`src/rtl/meteor_spawn_scheduler_if.sv`:
```
// Bus between the game controller and the meteor spawn scheduler:
// run enable, frame pulses, slot releases in; spawn commands and status out.
interface meteor_spawn_scheduler_if #(
    parameter int NUM_SLOTS = 8
);
    localparam int IDX_W = $clog2(NUM_SLOTS);

    logic                 game_screen;
    logic                 frame_tick;
    logic                 free_valid;
    logic [IDX_W-1:0]     free_idx;
    logic                 spawn_valid;
    logic [IDX_W-1:0]     spawn_idx;
    logic [9:0]           spawn_x;
    logic [NUM_SLOTS-1:0] active_mask;
    logic [3:0]           level;

    modport master (
        output game_screen, frame_tick, free_valid, free_idx,
        input  spawn_valid, spawn_idx, spawn_x, active_mask, level
    );

    modport slave (
        input  game_screen, frame_tick, free_valid, free_idx,
        output spawn_valid, spawn_idx, spawn_x, active_mask, level
    );
endinterface

```
`src/rtl/meteor_spawn_scheduler.sv`:
```
// Meteor spawn scheduler: counts frames, picks a free slot round-robin, issues a
// spawn with a pseudo-random x position and ramps difficulty every few spawns.
module meteor_spawn_scheduler #(
    parameter int NUM_SLOTS     = 8,
    parameter int INIT_INTERVAL = 60,
    parameter int MIN_INTERVAL  = 15,
    parameter int RAMP_EVERY    = 10,
    parameter int STEP          = 5
) (
    input  logic                    Clk,
    input  logic                    Reset,
    meteor_spawn_scheduler_if.slave bus
);
    localparam int IDX_W = $clog2(NUM_SLOTS);
    localparam int CNT_W = $clog2(INIT_INTERVAL + 1);
    localparam int SC_W  = $clog2(RAMP_EVERY + 1);

    localparam logic [1:0] ST_IDLE   = 2'd0;
    localparam logic [1:0] ST_WAIT   = 2'd1;
    localparam logic [1:0] ST_SEARCH = 2'd2;
    localparam logic [1:0] ST_ISSUE  = 2'd3;

    localparam logic [CNT_W-1:0] INIT_C    = CNT_W'(INIT_INTERVAL);
    localparam logic [CNT_W-1:0] MIN_C     = CNT_W'(MIN_INTERVAL);
    localparam logic [CNT_W-1:0] STEP_C    = CNT_W'(STEP);
    localparam logic [CNT_W-1:0] ONE_C     = CNT_W'(1);
    localparam logic [SC_W-1:0]  RAMP_LAST = SC_W'(RAMP_EVERY - 1);
    localparam logic [15:0]      LFSR_SEED = 16'hACE1;
    localparam logic [9:0]       X_MAX     = 10'd607;
    localparam logic [9:0]       X_FOLD    = 10'd512;
    localparam logic [3:0]       LEVEL_MAX = 4'd15;

    logic [1:0]           state_q,       state_d;
    logic [CNT_W-1:0]     countdown_q,   countdown_d;
    logic [CNT_W-1:0]     interval_q,    interval_d;
    logic [SC_W-1:0]      spawn_count_q, spawn_count_d;
    logic [3:0]           level_q,       level_d;
    logic [IDX_W-1:0]     rr_ptr_q,      rr_ptr_d;
    logic [NUM_SLOTS-1:0] active_mask_q, active_mask_d;
    logic [15:0]          lfsr_q,        lfsr_d;
    logic                 spawn_valid_q, spawn_valid_d;
    logic [IDX_W-1:0]     spawn_idx_q,   spawn_idx_d;
    logic [9:0]           spawn_x_q,     spawn_x_d;

    logic                 scan_found;
    logic [IDX_W-1:0]     scan_idx;
    logic [CNT_W:0]       interval_dec;
    logic [CNT_W-1:0]     interval_ramped;

    assign lfsr_d = {lfsr_q[14:0], lfsr_q[15] ^ lfsr_q[13] ^ lfsr_q[12] ^ lfsr_q[10]};

    // Extra top bit flags underflow so a large STEP still clamps to the floor.
    assign interval_dec    = {1'b0, interval_q} - {1'b0, STEP_C};
    assign interval_ramped = (interval_dec[CNT_W] || (interval_dec[CNT_W-1:0] < MIN_C))
                             ? MIN_C : interval_dec[CNT_W-1:0];

    // NOTE: every variable written in an always_comb gets a default at the top,
    // so no path through the block can leave it unassigned and infer a latch.
    always_comb begin
        logic [IDX_W-1:0] cand;
        scan_found = 1'b0;
        scan_idx   = '0;
        cand       = '0;
        for (int i = 0; i < NUM_SLOTS; i++) begin
            cand = rr_ptr_q + IDX_W'(i);
            if (!scan_found && !active_mask_q[cand]) begin
                scan_found = 1'b1;
                scan_idx   = cand;
            end
        end
    end

    always_comb begin
        state_d       = state_q;
        countdown_d   = countdown_q;
        interval_d    = interval_q;
        spawn_count_d = spawn_count_q;
        level_d       = level_q;
        rr_ptr_d      = rr_ptr_q;
        active_mask_d = active_mask_q;
        spawn_valid_d = 1'b0;
        spawn_idx_d   = spawn_idx_q;
        spawn_x_d     = spawn_x_q;

        // Leaving play acts at once: the game state is wiped on the same edge.
        if (!bus.game_screen || state_q == ST_IDLE) begin
            active_mask_d = '0;
            level_d       = '0;
            countdown_d   = INIT_C;
            interval_d    = INIT_C;
            spawn_count_d = '0;
            rr_ptr_d      = '0;
            state_d       = bus.game_screen ? ST_WAIT : ST_IDLE;
        end else begin
            if (bus.free_valid) begin
                active_mask_d[bus.free_idx] = 1'b0;
            end
            case (state_q)
                ST_WAIT: begin
                    if (bus.frame_tick) begin
                        if (countdown_q == ONE_C) begin
                            state_d = ST_SEARCH;
                        end else begin
                            countdown_d = countdown_q - ONE_C;
                        end
                    end
                end
                ST_SEARCH: begin
                    if (scan_found) begin
                        state_d       = ST_ISSUE;
                        spawn_valid_d = 1'b1;
                        spawn_idx_d   = scan_idx;
                        // lfsr_d is the value the LFSR holds during the ISSUE cycle.
                        spawn_x_d     = (lfsr_d[9:0] > X_MAX) ? lfsr_d[9:0] - X_FOLD : lfsr_d[9:0];
                    end else begin
                        countdown_d = ONE_C;
                        state_d     = ST_WAIT;
                    end
                end
                ST_ISSUE: begin
                    active_mask_d[spawn_idx_q] = 1'b1;
                    rr_ptr_d                   = spawn_idx_q + IDX_W'(1);
                    if (spawn_count_q == RAMP_LAST) begin
                        spawn_count_d = '0;
                        interval_d    = interval_ramped;
                        level_d       = (level_q == LEVEL_MAX) ? level_q : level_q + 4'd1;
                    end else begin
                        spawn_count_d = spawn_count_q + SC_W'(1);
                    end
                    // The gap after a ramping spawn already uses the shorter interval.
                    countdown_d = interval_d;
                    state_d     = ST_WAIT;
                end
                default: state_d = ST_IDLE;
            endcase
        end
    end

    // NOTE: sequential state uses non-blocking assignments so every flop samples
    // its _d value from before the edge, independent of statement order.
    always_ff @(posedge Clk) begin
        if (Reset) begin
            state_q       <= ST_IDLE;
            countdown_q   <= INIT_C;
            interval_q    <= INIT_C;
            spawn_count_q <= '0;
            level_q       <= '0;
            rr_ptr_q      <= '0;
            active_mask_q <= '0;
            lfsr_q        <= LFSR_SEED;
            spawn_valid_q <= 1'b0;
            spawn_idx_q   <= '0;
            spawn_x_q     <= '0;
        end else begin
            state_q       <= state_d;
            countdown_q   <= countdown_d;
            interval_q    <= interval_d;
            spawn_count_q <= spawn_count_d;
            level_q       <= level_d;
            rr_ptr_q      <= rr_ptr_d;
            active_mask_q <= active_mask_d;
            lfsr_q        <= lfsr_d;
            spawn_valid_q <= spawn_valid_d;
            spawn_idx_q   <= spawn_idx_d;
            spawn_x_q     <= spawn_x_d;
        end
    end

    assign bus.spawn_valid = spawn_valid_q;
    assign bus.spawn_idx   = spawn_idx_q;
    assign bus.spawn_x     = spawn_x_q;
    assign bus.active_mask = active_mask_q;
    assign bus.level       = level_q;
endmodule

```
`src/flat_wrapper.sv`:
```
// flat-port wrapper written by rule: the top's interface ports become plain ports
module meteor_spawn_scheduler_flat 
#(
    parameter int NUM_SLOTS     = 8,
    parameter int INIT_INTERVAL = 60,
    parameter int MIN_INTERVAL  = 15,
    parameter int RAMP_EVERY    = 10,
    parameter int STEP          = 5
)
  (Clk, Reset, bus_game_screen, bus_frame_tick, bus_free_valid, bus_free_idx, bus_spawn_valid, bus_spawn_idx, bus_spawn_x, bus_active_mask, bus_level);
  meteor_spawn_scheduler_if #(.NUM_SLOTS(NUM_SLOTS)) bus_i ();
  input  logic Clk;
  input  logic Reset;
  input wire logic [$bits(bus_i.game_screen)-1:0] bus_game_screen;
  input wire logic [$bits(bus_i.frame_tick)-1:0] bus_frame_tick;
  input wire logic [$bits(bus_i.free_valid)-1:0] bus_free_valid;
  input wire logic [$bits(bus_i.free_idx)-1:0] bus_free_idx;
  output wire logic [$bits(bus_i.spawn_valid)-1:0] bus_spawn_valid;
  output wire logic [$bits(bus_i.spawn_idx)-1:0] bus_spawn_idx;
  output wire logic [$bits(bus_i.spawn_x)-1:0] bus_spawn_x;
  output wire logic [$bits(bus_i.active_mask)-1:0] bus_active_mask;
  output wire logic [$bits(bus_i.level)-1:0] bus_level;
  assign bus_i.game_screen = bus_game_screen;
  assign bus_i.frame_tick = bus_frame_tick;
  assign bus_i.free_valid = bus_free_valid;
  assign bus_i.free_idx = bus_free_idx;
  assign bus_spawn_valid = bus_i.spawn_valid;
  assign bus_spawn_idx = bus_i.spawn_idx;
  assign bus_spawn_x = bus_i.spawn_x;
  assign bus_active_mask = bus_i.active_mask;
  assign bus_level = bus_i.level;
  meteor_spawn_scheduler #(.NUM_SLOTS(NUM_SLOTS), .INIT_INTERVAL(INIT_INTERVAL), .MIN_INTERVAL(MIN_INTERVAL), .RAMP_EVERY(RAMP_EVERY), .STEP(STEP)) u_core (.Clk(Clk), .Reset(Reset), .bus(bus_i));
endmodule
```
`config.mk`:
```
export PLATFORM = ihp-sg13g2
export DESIGN_NAME = meteor_spawn_scheduler_flat
export DESIGN_NICKNAME = d
export VERILOG_FILES = /design/src/rtl/meteor_spawn_scheduler_if.sv /design/src/rtl/meteor_spawn_scheduler.sv /design/src/flat_wrapper.sv
export SDC_FILE = /design/constraint.sdc
export NUM_CORES = 1
export LEC_CHECK = 0
export ABC_AREA = 1
export BUFFER_PORTS_ARGS = -buffer_cell sg13g2_buf_4
export CAP_MARGIN = 40
export CORE_MARGIN = 22
export CORE_UTILIZATION = 60
export DETAILED_ROUTE_END_ITERATION = 8
export PLACE_DENSITY = 0.88
export SLEW_MARGIN = 10
export SYNTH_ARGS = -nofsm -noshare
export SYNTH_HDL_FRONTEND = slang
export SYNTH_SLANG_ARGS = --single-unit
```
`constraint.sdc`:
```
create_clock -name Clk -period 2.45 [get_ports Clk]
set_clock_uncertainty 0.2 [all_clocks]
set_input_delay 0.3675 -clock Clk [delete_from_list [all_inputs] [get_ports Clk]]
set_output_delay 0.3675 -clock Clk [all_outputs]
set_load 0.03 [all_outputs]
```
==> run_results.csv, run 1 <==
group,metric,value,unit
layout,layout-drive-gt1-share,15.4,%
routing,routed-wl-metal3,4520,um
setup_path,cp_top_family,"simple AND/OR/NAND/NOR gates",
sta,max_slew_margin,85.0,%
floorplan,core.rowCount,27,
yosys,synthTopCellsByCount,"nand2_1 (87), dfrbpq_1 (63), inv_1 (45)",
yosys,syn_area,6500,um^2
setup_path,critPathLaunchType,"flip-flop",
routing,wl_per_cell,20.4,um
clocking,hold_buffers,0,
global_route,grt_max_degree,17,
setup_path,path_common_cell,"nand2_1",
sta,hold_slack,53.7,ps
setup_path,critical_path_class,"reg2reg",
yosys,netlist-cell-type-count,30,
yosys,netlist.area_leader.share,47.5,%
floorplan,start_util,61.4,%
setup_path,critPathSlowestCell,"dfrbpq_1",
sta,period_share,94.2,%
routing,dr.pass1.iters,4,
clocking,clk_pin_slew,30,ps
setup_path,reg2regPathDepth,16,
setup_path,crit_arrival,2300,ps
sta,fmax,0.433,GHz
hold_path,hold_class,"in2reg",
yosys,synth-seq-area-share,47.5,%
setup_path,crit-reg2reg-capture,"u_core.bus.spawn_x[4]",
yosys,synthTopCellsByArea,"dfrbpq_1 (47%), nand2_1 (9.7%), nor2_1 (4.9%)",
sta,tns,0,ps
setup_path,path_buf_inv,4,
job,maxCapViolCount,0,
floorplan,fp.dieW,148,um
floorplan,io_pins,34,
routing,drc,0,
yosys,synth_seq_cells,63,
setup_path,path_cells,"buf_1 > inv_2 > nand2_1 > nand2_1 > nand2_1 > nand2_2 > nand2_1 > nand2_2 > nand3_1 > nor3_2 > nand4_1 > nand3_1 > buf_1 > buf_2 > nor2_2 > nor3_2",
global_route,grt_pass1_vias,3160,
power_and_ir_drop,pwr_density_cell,290,nW/um^2
yosys,yosys.area.top_type,"dfrbpq_1",
layout,seq_area,3090,um^2
layout,nNetsFinal,581,
clocking,numCtsBuffers,17,
sta,finalMaxSlewViolations,0,
setup_path,r2r_slack,140,ps
yosys,syn_avg_cell_area,14.4,um^2
layout,area_growth,19.8,%
sta,drv_fanout,1,
hold_path,whs_endpoint,"u_core.state_q[1]",
sta,hold_viol,0,
routing,wl_metal2,6550,um
hold_path,hp-start,"bus_game_screen",
routing,avgViaCountPerCell,5.63,
yosys,yosysWarningCount,1,
routing,vias,3218,
place,place_congestion,0.495,
routing,final_antenna_net_count,0,
sta,tightest_slew,377,ps
place,place_hpwl,9260,um
clocking,clk_latency,330,ps
run_status,violations,"fanout limit",
power_and_ir_drop,power,0.00226,W
sta,finalCriticalPeriod,2310,ps
layout,instances_no_fill,572,
setup_path,path_max_fanout,8,
hold_path,min_path_cells,3,
power_and_ir_drop,vdd_drop_max,5.55,mV
clocking,cts_max_level,4,
routing,wl,11700,um
floorplan,chipHeight,148,um
clocking,clockRootBuffer,"buf_4",
clocking,cts_tree,"built",
floorplan,dieArea,21900,um^2
layout,n_antenna_cell,0,
global_route,grt_overflow_total,0,
setup_path,crit_path_max_incr_delay,230,ps
yosys,postSynthCellCount,450,
layout,nFillCells,484,
clocking,cts_buffer_depth,2,
floorplan,core,10600,um^2
power_and_ir_drop,leakage,224,nW
layout,multi_input_area,2950,um^2
place,dp_cells,550,
sta,finalSetupViolCount,0,
global_route,track_usage,7.71,%
place,portBuffers,33,
setup_path,worst_ep_required_time,2440,ps
routing,wl_metal4,623,um
routing,drt_iter0_markers,199,
setup_path,critPathCaptureType,"flip-flop",
clocking,clkSinkCount,63,
yosys,synth_most_common_cell,"nand2_1",
run_status,status,"complete, but fails checks",
floorplan,n_tap_cell,0,
setup_path,r2r-start,"u_core.rr_ptr_q[0]",
global_route,grt_pass1_wl,19300,um
global_route,antenna_found_initial,0,
yosys,ys.flop_type,"dfrbpq_1",
worst max path at each step:
stage	from	end	cells after the start
after floorplan	u_core.rr_ptr_q[0]	u_core.bus.spawn_x[0]	15
after global placement	u_core.rr_ptr_q[2]	u_core.bus.spawn_x[5]	13
after detailed placement	u_core.rr_ptr_q[0]	u_core.bus.spawn_x[4]	16
after CTS	u_core.rr_ptr_q[1]	u_core.bus.spawn_x[4]	13
after global routing	u_core.rr_ptr_q[0]	u_core.bus.spawn_x[4]	14
final	u_core.rr_ptr_q[0]	u_core.bus.spawn_x[4]	16
kinds of logic after synthesis:
kind of cell           count (synthesis)  share of synthesized area, %
multiplexers                           1                         0.279
other                                  1                         0.112
buffers and inverters                 59                          7.09
AO/OA/AOI/OAI                         65                          9.32
XOR/XNOR                              10                          2.23
flip-flops                            63                          47.5
AND/OR/NAND/NOR                      251                          33.5
registers in the layout (all words and copies together), names as in the netlist:
signal                  count
u_core.bus.spawn_idx        3
u_core.rr_ptr_q             3
u_core.bus.spawn_valid      1
u_core.bus.active_mask      8
u_core.spawn_count_q        4
u_core.lfsr_q              16
u_core.countdown_q          6
u_core.interval_q           6
u_core.bus.spawn_x         10
u_core.bus.level            4
u_core.state_q              2
stage by stage:
stage / setup WS, ps / cell area, um^2 / utilization, %
2_1_floorplan: 667 / 6950 / -
3_3_place_gp: 262 / 7360 / 69.5
3_5_place_dp: 104 / 7360 / 69.5
4_1_cts: 91.2 / 7760 / 73.3
5_1_grt: -10.5 / 7790 / 73.6
6_report: 142 / 7790 / 73.6
routing by layer:
metal	up-vias	GRT usage [%]	share of wire, %
Metal5	-	0	0
Metal4	0	0.511	5.3
Metal3	114	10.7	39
Metal2	1413	21.0	56
Metal1	1691	-	-
cells in the final DEF, fill, tap and decap left out:
master    count
nand2_1      87
dfrbpq_1     63
tiehi        63
inv_1        46
nor2_1       44
nand3_1      35
a21oi_1      34
buf_4        34
o21ai_1      25
buf_1        19
nor2_2       16
buf_8        16
nand2b_1     15
nor2b_1      14
nor3_1       11
xnor2_1       9
nor3_2        9
nand4_1       9
nand2_2       6
a22oi_1       4
nor4_1        2
nor2b_2       2
buf_2         2
inv_2         1
mux2_1        1
xor2_1        1
nand2b_2      1
inv_4         1
a221oi_1      1
a21o_1        1
where the power goes:
part | total [W] | switching, W | internal, W
Clock | 0.000768 | 0.000276 | 0.000492
Sequential | 0.00140 | 0.0000103 | 0.00139
Combinational | 0.0000899 | 0.0000538 | 0.0000360
Total | 0.00226 | 0.000340 | 0.00192
tightest hold or removal path: cells and delay by family:
kind,cells,cell delay [ps]
AOI/OAI and AO/OA,1,60
buffers and inverters,1,70
and+or+nand+nor,1,50
area by class of cell:
class / count / area share (%)
flip-flops and latches: 63 / 39.6
multi-input cells: 327 / 37.8
repair buffers: 54 / 8.16
tie cells: 63 / 5.87
clock buffers: 17 / 5.03
inverters: 47 / 3.38
clock inverters: 1 / 0.0699
repair_timing:
item / CTS / global route
hold endpoints to repair: 0 / 0
setup buffers: 0 / 4
endpoints found under the setup margin: 0 / 4
resized for setup: 0 / 0
Note: power is estimated with default switching activity, not from simulation.
==> inputs of run 2 (changes only) <==
ABC_AREA = default   (was 1)
==> run 2 against run 1 <==
Effect of this change: the flow still finishes with violations (fanout limit); combinational power fell by 41%; synthesized area rose by 11%; sequential share of layout area fell by 2.4 points; die area rose by 7.5%; maximum frequency rose by 8.7%; non-clock buffer count rose by 16; power fell by 2.4%; routed wire length rose by 9.0%; final area rose by 6.5%; global-route usage fell by 0.075 points.
==> run_results.csv, run 2 <==
group,metric,value,unit
routing,wl_per_cell,22.8,um
layout,n_antenna_cell,0,
place,dp_cells,542,
yosys,synth_most_common_cell,"dfrbpq_1",
layout,layout-drive-gt1-share,9.82,%
layout,instances_no_fill,560,
clocking,clk_latency,330,ps
routing,dr.pass1.iters,4,
sta,rsz0062_at_grt,"false",
yosys,syn_avg_cell_area,16.0,um^2
clocking,hold_buffers,0,
hold_path,hold_class,"in2reg",
setup_path,worst_ep_required_time,2450,ps
power_and_ir_drop,vdd_drop_max,3.52,mV
yosys,ys.flop_type,"dfrbpq_1",
setup_path,crit_path_max_incr_delay,290,ps
routing,routed-wl-metal3,4840,um
setup_path,critPathLaunch,"u_core.rr_ptr_q[1]",
sta,tns,0,ps
sta,fmax,0.471,GHz
global_route,antenna_found_initial,0,
sta,period_share,86.7,%
place,place_hpwl,9870,um
routing,avgViaCountPerCell,6.25,
floorplan,fp.dieW,154,um
global_route,track_usage,7.63,%
sta,max_slew_margin,86.0,%
place,place_congestion,0.479,
global_route,grt_pass1_vias,3335,
place,portBuffers,33,
clocking,cts_max_level,4,
floorplan,io_pins,34,
setup_path,path_buf_inv,2,
setup_path,crit_arrival,2120,ps
yosys,synthTopCellsByArea,"dfrbpq_1 (43%), mux4_1 (6.9%), a21oi_1 (5.4%)",
yosys,synth_seq_cells,63,
yosys,synth-seq-area-share,42.9,%
clocking,cts_buffer_depth,2,
clocking,numCtsBuffers,17,
routing,wl_metal2,7130,um
routing,final_antenna_net_count,0,
floorplan,start_util,62.4,%
job,maxCapViolCount,0,
setup_path,path_common_cell,"buf_1",
layout,nFillCells,519,
clocking,cts_resized,0,
routing,vias,3499,
setup_path,critPathLaunchType,"flip-flop",
routing,wl_metal4,740,um
hold_path,hp-start,"bus_game_screen",
layout,largest_register_ffs,16,
power_and_ir_drop,pwr_density_cell,266,nW/um^2
routing,drt_iter0_markers,222,
clocking,clockRootBuffer,"buf_4",
run_status,status,"complete, but fails checks",
global_route,grt_max_degree,17,
yosys,postSynthCellCount,451,
setup_path,critical_path_class,"reg2reg",
clocking,cts_tree,"built",
global_route,grt_pass1_wl,20800,um
clocking,cts_setup_buffers,0,
sta,hold_viol,0,
global_route,grt_overflow_total,0,
layout,final_cell_mix,"dfrbpq_1 (63), tiehi (63), nand2_1 (50)",
clocking,clk_pin_slew,30,ps
setup_path,r2r-start,"u_core.rr_ptr_q[1]",
setup_path,cp_top_family,"multiplexers",
routing,drc,0,
yosys,synthTopCellsByCount,"dfrbpq_1 (63), nand2_1 (50), a21oi_1 (43)",
floorplan,core.rowCount,28,
layout,postLayoutCoreUtil,71.9,%
sta,tightest_slew,351,ps
yosys,netlist.area_leader.share,42.9,%
floorplan,chipHeight,154,um
setup_path,critPathCaptureType,"flip-flop",
floorplan,core,11500,um^2
sta,finalMaxSlewViolations,0,
sta,drv_fanout,1,
power_and_ir_drop,leakage,251,nW
yosys,syn_area,7200,um^2
routing,wl,12700,um
layout,area_growth,15.3,%
yosys,yosysWarningCount,1,
setup_path,path_max_fanout,8,
layout,nNetsFinal,569,
sta,finalSetupViolCount,0,
yosys,yosys.area.top_type,"dfrbpq_1",
clocking,clkSinkCount,63,
run_status,violations,"fanout limit",
layout,top_register,"u_core.lfsr_q",
floorplan,dieArea,23600,um^2
sta,finalCriticalPeriod,2120,ps
yosys,netlist-cell-type-count,35,
floorplan,n_tap_cell,0,
setup_path,path_cells,"buf_1 > mux4_1 > mux2_2 > nand3_1 > or3_2 > and3_2 > buf_1 > mux2_1 > nor2_1",
setup_path,critPathSlowestCell,"dfrbpq_1",
-- run 2: cell types whose count changed after synthesis, moves of 8 or more --
| cell | change |
|---|---|
| nor3_2 | -9 |
| and2_1 | +8 |
| nor2_1 | -8 |
| inv_1 | -31 |
| buf_2 | +9 |
| buf_1 | +13 |
| mux2_1 | +9 |
| a21oi_1 | +9 |
| nand3_1 | -13 |
| mux4_1 | +13 |
| or2_1 | +14 |
| nor2_2 | -16 |
| nand2_1 | -37 |
-- run 2: worst register-to-register path, stage by stage (launching register included) --
cell	delay [ps]
dfrbpq_1	290
buf_1	240
mux4_1	280
mux2_2	170
nand3_1	80
or3_2	130
and3_2	210
buf_1	140
mux2_1	180
nor2_1	70
-- run 2: cell type report --
type                       instances  area (um^2)  area share (%)
multi-input combinational        331         3520            42.5
tie                               63          457            5.51
timing repair buffer              70          748            9.01
clock buffer                      17          392            4.73
sequential                        63         3090            37.2
inverter                          15         83.5            1.01
clock inverter                     1         5.44          0.0656
-- run 2: cells by family (layout without fill, tap and decap cells) --
kind of cell | after synthesis | count (layout) | share of synthesized area [%]
AND/OR/NAND/NOR | 204 | 204 | 24.8
other | 1 | 63 | 0.101
AO/OA/AOI/OAI | 96 | 96 | 13.0
buffers and inverters | 56 | 103 | 8.07
multiplexers | 25 | 25 | 9.96
flip-flops | 63 | 63 | 42.9
XOR/XNOR | 6 | 6 | 1.21
-- run 2: metrics by stage --
stage	hold slack (ps)	power, W	instance area [um^2]	setup WS (ps)
floorplan	46.4	0.00144	7650	759
global placement	49.0	0.00145	7900	451
detailed placement	64.8	0.00145	7900	345
CTS	53.3	0.00222	8290	342
global route	61.4	0.00227	8290	178
finish	66.7	0.00221	8290	327
-- run 2: worst paths after layout --
check	slack [ps]	to	cells past startpoint
worst max-delay path	330	u_core.bus.spawn_x[0]	9
worst min-delay path	70	u_core.state_q[1]	3
worst max register to register	330	u_core.bus.spawn_x[0]	9
worst min register to register	70	u_core.lfsr_q[12]	1
-- run 2: power breakdown --
| part | switching (W) | internal [W] |
|---|---|---|
| Sequential | 0.00000639 | 0.00138 |
| Combinational | 0.0000327 | 0.0000204 |
| Clock | 0.000271 | 0.000492 |
-- run 2: metal layers --
layer   up-vias  global-route usage (%)  share of wire [%]
Metal5        -                       0               0.35
Metal3      127                    10.3                 38
Metal1     1793                       -                  -
Metal2     1575                    21.4                 56
Metal4        4                   0.292                5.8
==> inputs of run 3 (changes only) <==
BUFFER_PORTS_ARGS = -buffer_cell sg13g2_buf_2   (was -buffer_cell sg13g2_buf_4)
==> run 3 against run 2 <==
Effect of this change: the flow still finishes with violations (fanout limit); sequential power is essentially flat; setup slack got worse by 61 ps; non-clock buffer count is 2 higher; final cell count rose by 0.36%; critical path type unchanged.
==> run_results.csv, run 3 (same netlist as run 2, synthesis figures left out) <==
group,metric,value,unit
global_route,use_metal3,10.0,%
setup_path,crit_arrival,2180,ps
setup_path,critPathCaptureType,"flip-flop",
sta,hold_slack,64.8,ps
place,place_congestion,0.499,
routing,drc,0,
sta,tns,0,ps
place,place_hpwl,9970,um
job,maxCapViolCount,0,
sta,finalCriticalPeriod,2180,ps
global_route,grt_pass1_wl,21100,um
global_route,grt_max_degree,17,
place,portBuffers,33,
setup_path,path_max_fanout,8,
routing,avgViaCountPerCell,6.21,
sta,period_share,89.1,%
global_route,metal2_usage,22.7,%
floorplan,core.rowCount,28,
layout,final_cell_mix,"dfrbpq_1 (63), tiehi (63), nand2_1 (50)",
clocking,cts_resized,0,
global_route,top_usage_layer,"Metal2",
routing,final_antenna_net_count,0,
place,placed_area,7730,um^2
power_and_ir_drop,power,0.00222,W
sta,max_slew_margin,86.6,%
layout,n_antenna_cell,0,
routing,vias,3488,
layout,top_register,"u_core.lfsr_q",
routing,drt_iter0_markers,240,
clocking,cts_tree,"built",
floorplan,start_util,62.4,%
global_route,track_usage,7.85,%
floorplan,dieArea,23600,um^2
routing,wl_metal2,7510,um
clocking,clkSinkCount,63,
routing,wl,13200,um
power_and_ir_drop,pwr_density_cell,273,nW/um^2
clocking,clk_pin_slew,30,ps
layout,area_growth,13.1,%
layout,nNetsFinal,571,
layout,nFillCells,505,
routing,dr.pass1.iters,4,
clocking,clk_latency,330,ps
setup_path,critPathLaunchType,"flip-flop",
global_route,antenna_found_initial,0,
power_and_ir_drop,leakage,260,nW
clocking,cts_max_level,4,
sta,tightest_slew,335,ps
hold_path,hold_class,"reg2reg",
sta,finalSetupViolCount,0,
routing,wl_metal4,714,um
layout,fin_area,8140,um^2
layout,largest_register_ffs,16,
floorplan,io_pins,34,
global_route,metal4_usage,0.292,%
clocking,cts_buffer_depth,2,
floorplan,core,11500,um^2
power_and_ir_drop,vdd_drop_max,4.55,mV
sta,finalMaxSlewViolations,0,
global_route,grt_pass1_vias,3395,
sta,rsz0062_at_grt,"false",
clocking,clockRootBuffer,"buf_4",
layout,layout-drive-gt1-share,9.96,%
clocking,numCtsBuffers,17,
floorplan,n_tap_cell,0,
setup_path,worst_ep_required_time,2440,ps
global_route,grt_overflow_total,0,
sta,hold_viol,0,
sta,fmax,0.458,GHz
setup_path,critical_path_class,"reg2reg",
run_status,status,"complete, but fails checks",
routing,routed-wl-metal3,4930,um
run_status,violations,"fanout limit",
floorplan,fp.dieW,154,um
routing,wl_per_cell,23.5,um
sta,drv_fanout,1,
floorplan,chipHeight,154,um
-- run 3: cell count changes in the layout (fill, tap and decap cells not counted), sizes merged --
cell / change
buf: +1
dlygate4sd3: +1
-- run 3: metal layers --
layer   share of wire (%)  vias to the layer above
Metal1                  -                     1789
Metal2                 57                     1581
Metal3                 37                      114
Metal4                5.4                        4
Metal5               0.36                        -
-- run 3: metrics by stage --
step | utilization (%) | setup slack, ps | cells
3_3_place_gp | 67.0 | 513 | 543
3_5_place_dp | 67.0 | 384 | 543
6_report | 70.6 | 266 | 562
5_1_grt | 70.6 | 182 | 562
4_1_cts | 70.6 | 331 | 562
2_1_floorplan | - | 759 | 513
-- run 3: power by group --
part | internal, W | switching [W]
registers | 0.00138 | 0.00000636
clock network | 0.000492 | 0.000286
logic | 0.0000189 | 0.0000321
-- run 3: repair_timing --
action / 4_1_cts / 5_1_grt
setup endpoints to repair: 0 / 0
setup buffers: 0 / 0
hold buffers: 1 / 0
endpoints found under the hold margin: 2 / 0
-- run 3: final timing paths --
path	slack, ps	depth (start not counted)	endpoint	start
setup / recovery	270	8	u_core.countdown_q[4]	u_core.rr_ptr_q[1]
hold / removal	60	1	u_core.lfsr_q[12]	u_core.lfsr_q[11]
setup reg to reg	270	8	u_core.countdown_q[4]	u_core.rr_ptr_q[1]
hold reg to reg	60	1	u_core.lfsr_q[12]	u_core.lfsr_q[11]
-- run 3: critical path, cell delays in order, from the launching register on --
cell and delay [ps]:
dfrbpq_1 320, buf_1 260, mux4_1 160, mux2_1 180
nand2_1 100, nor3_1 250, a22oi_1 280, o21ai_1 170
nand3_1 100
-- run 3: cell type report --
| type | instances | area [um^2] | share of cell area, % |
|---|---|---|---|
| multi-input cells | 331 | 3520 | 43.3 |
| tie cells | 63 | 457 | 5.62 |
| flip-flops and latches | 63 | 3090 | 37.9 |
| repair buffers | 72 | 593 | 7.29 |
| clock inverters | 1 | 5.44 | 0.0669 |
| inverters | 15 | 83.5 | 1.03 |
| clock buffers | 17 | 392 | 4.81 |
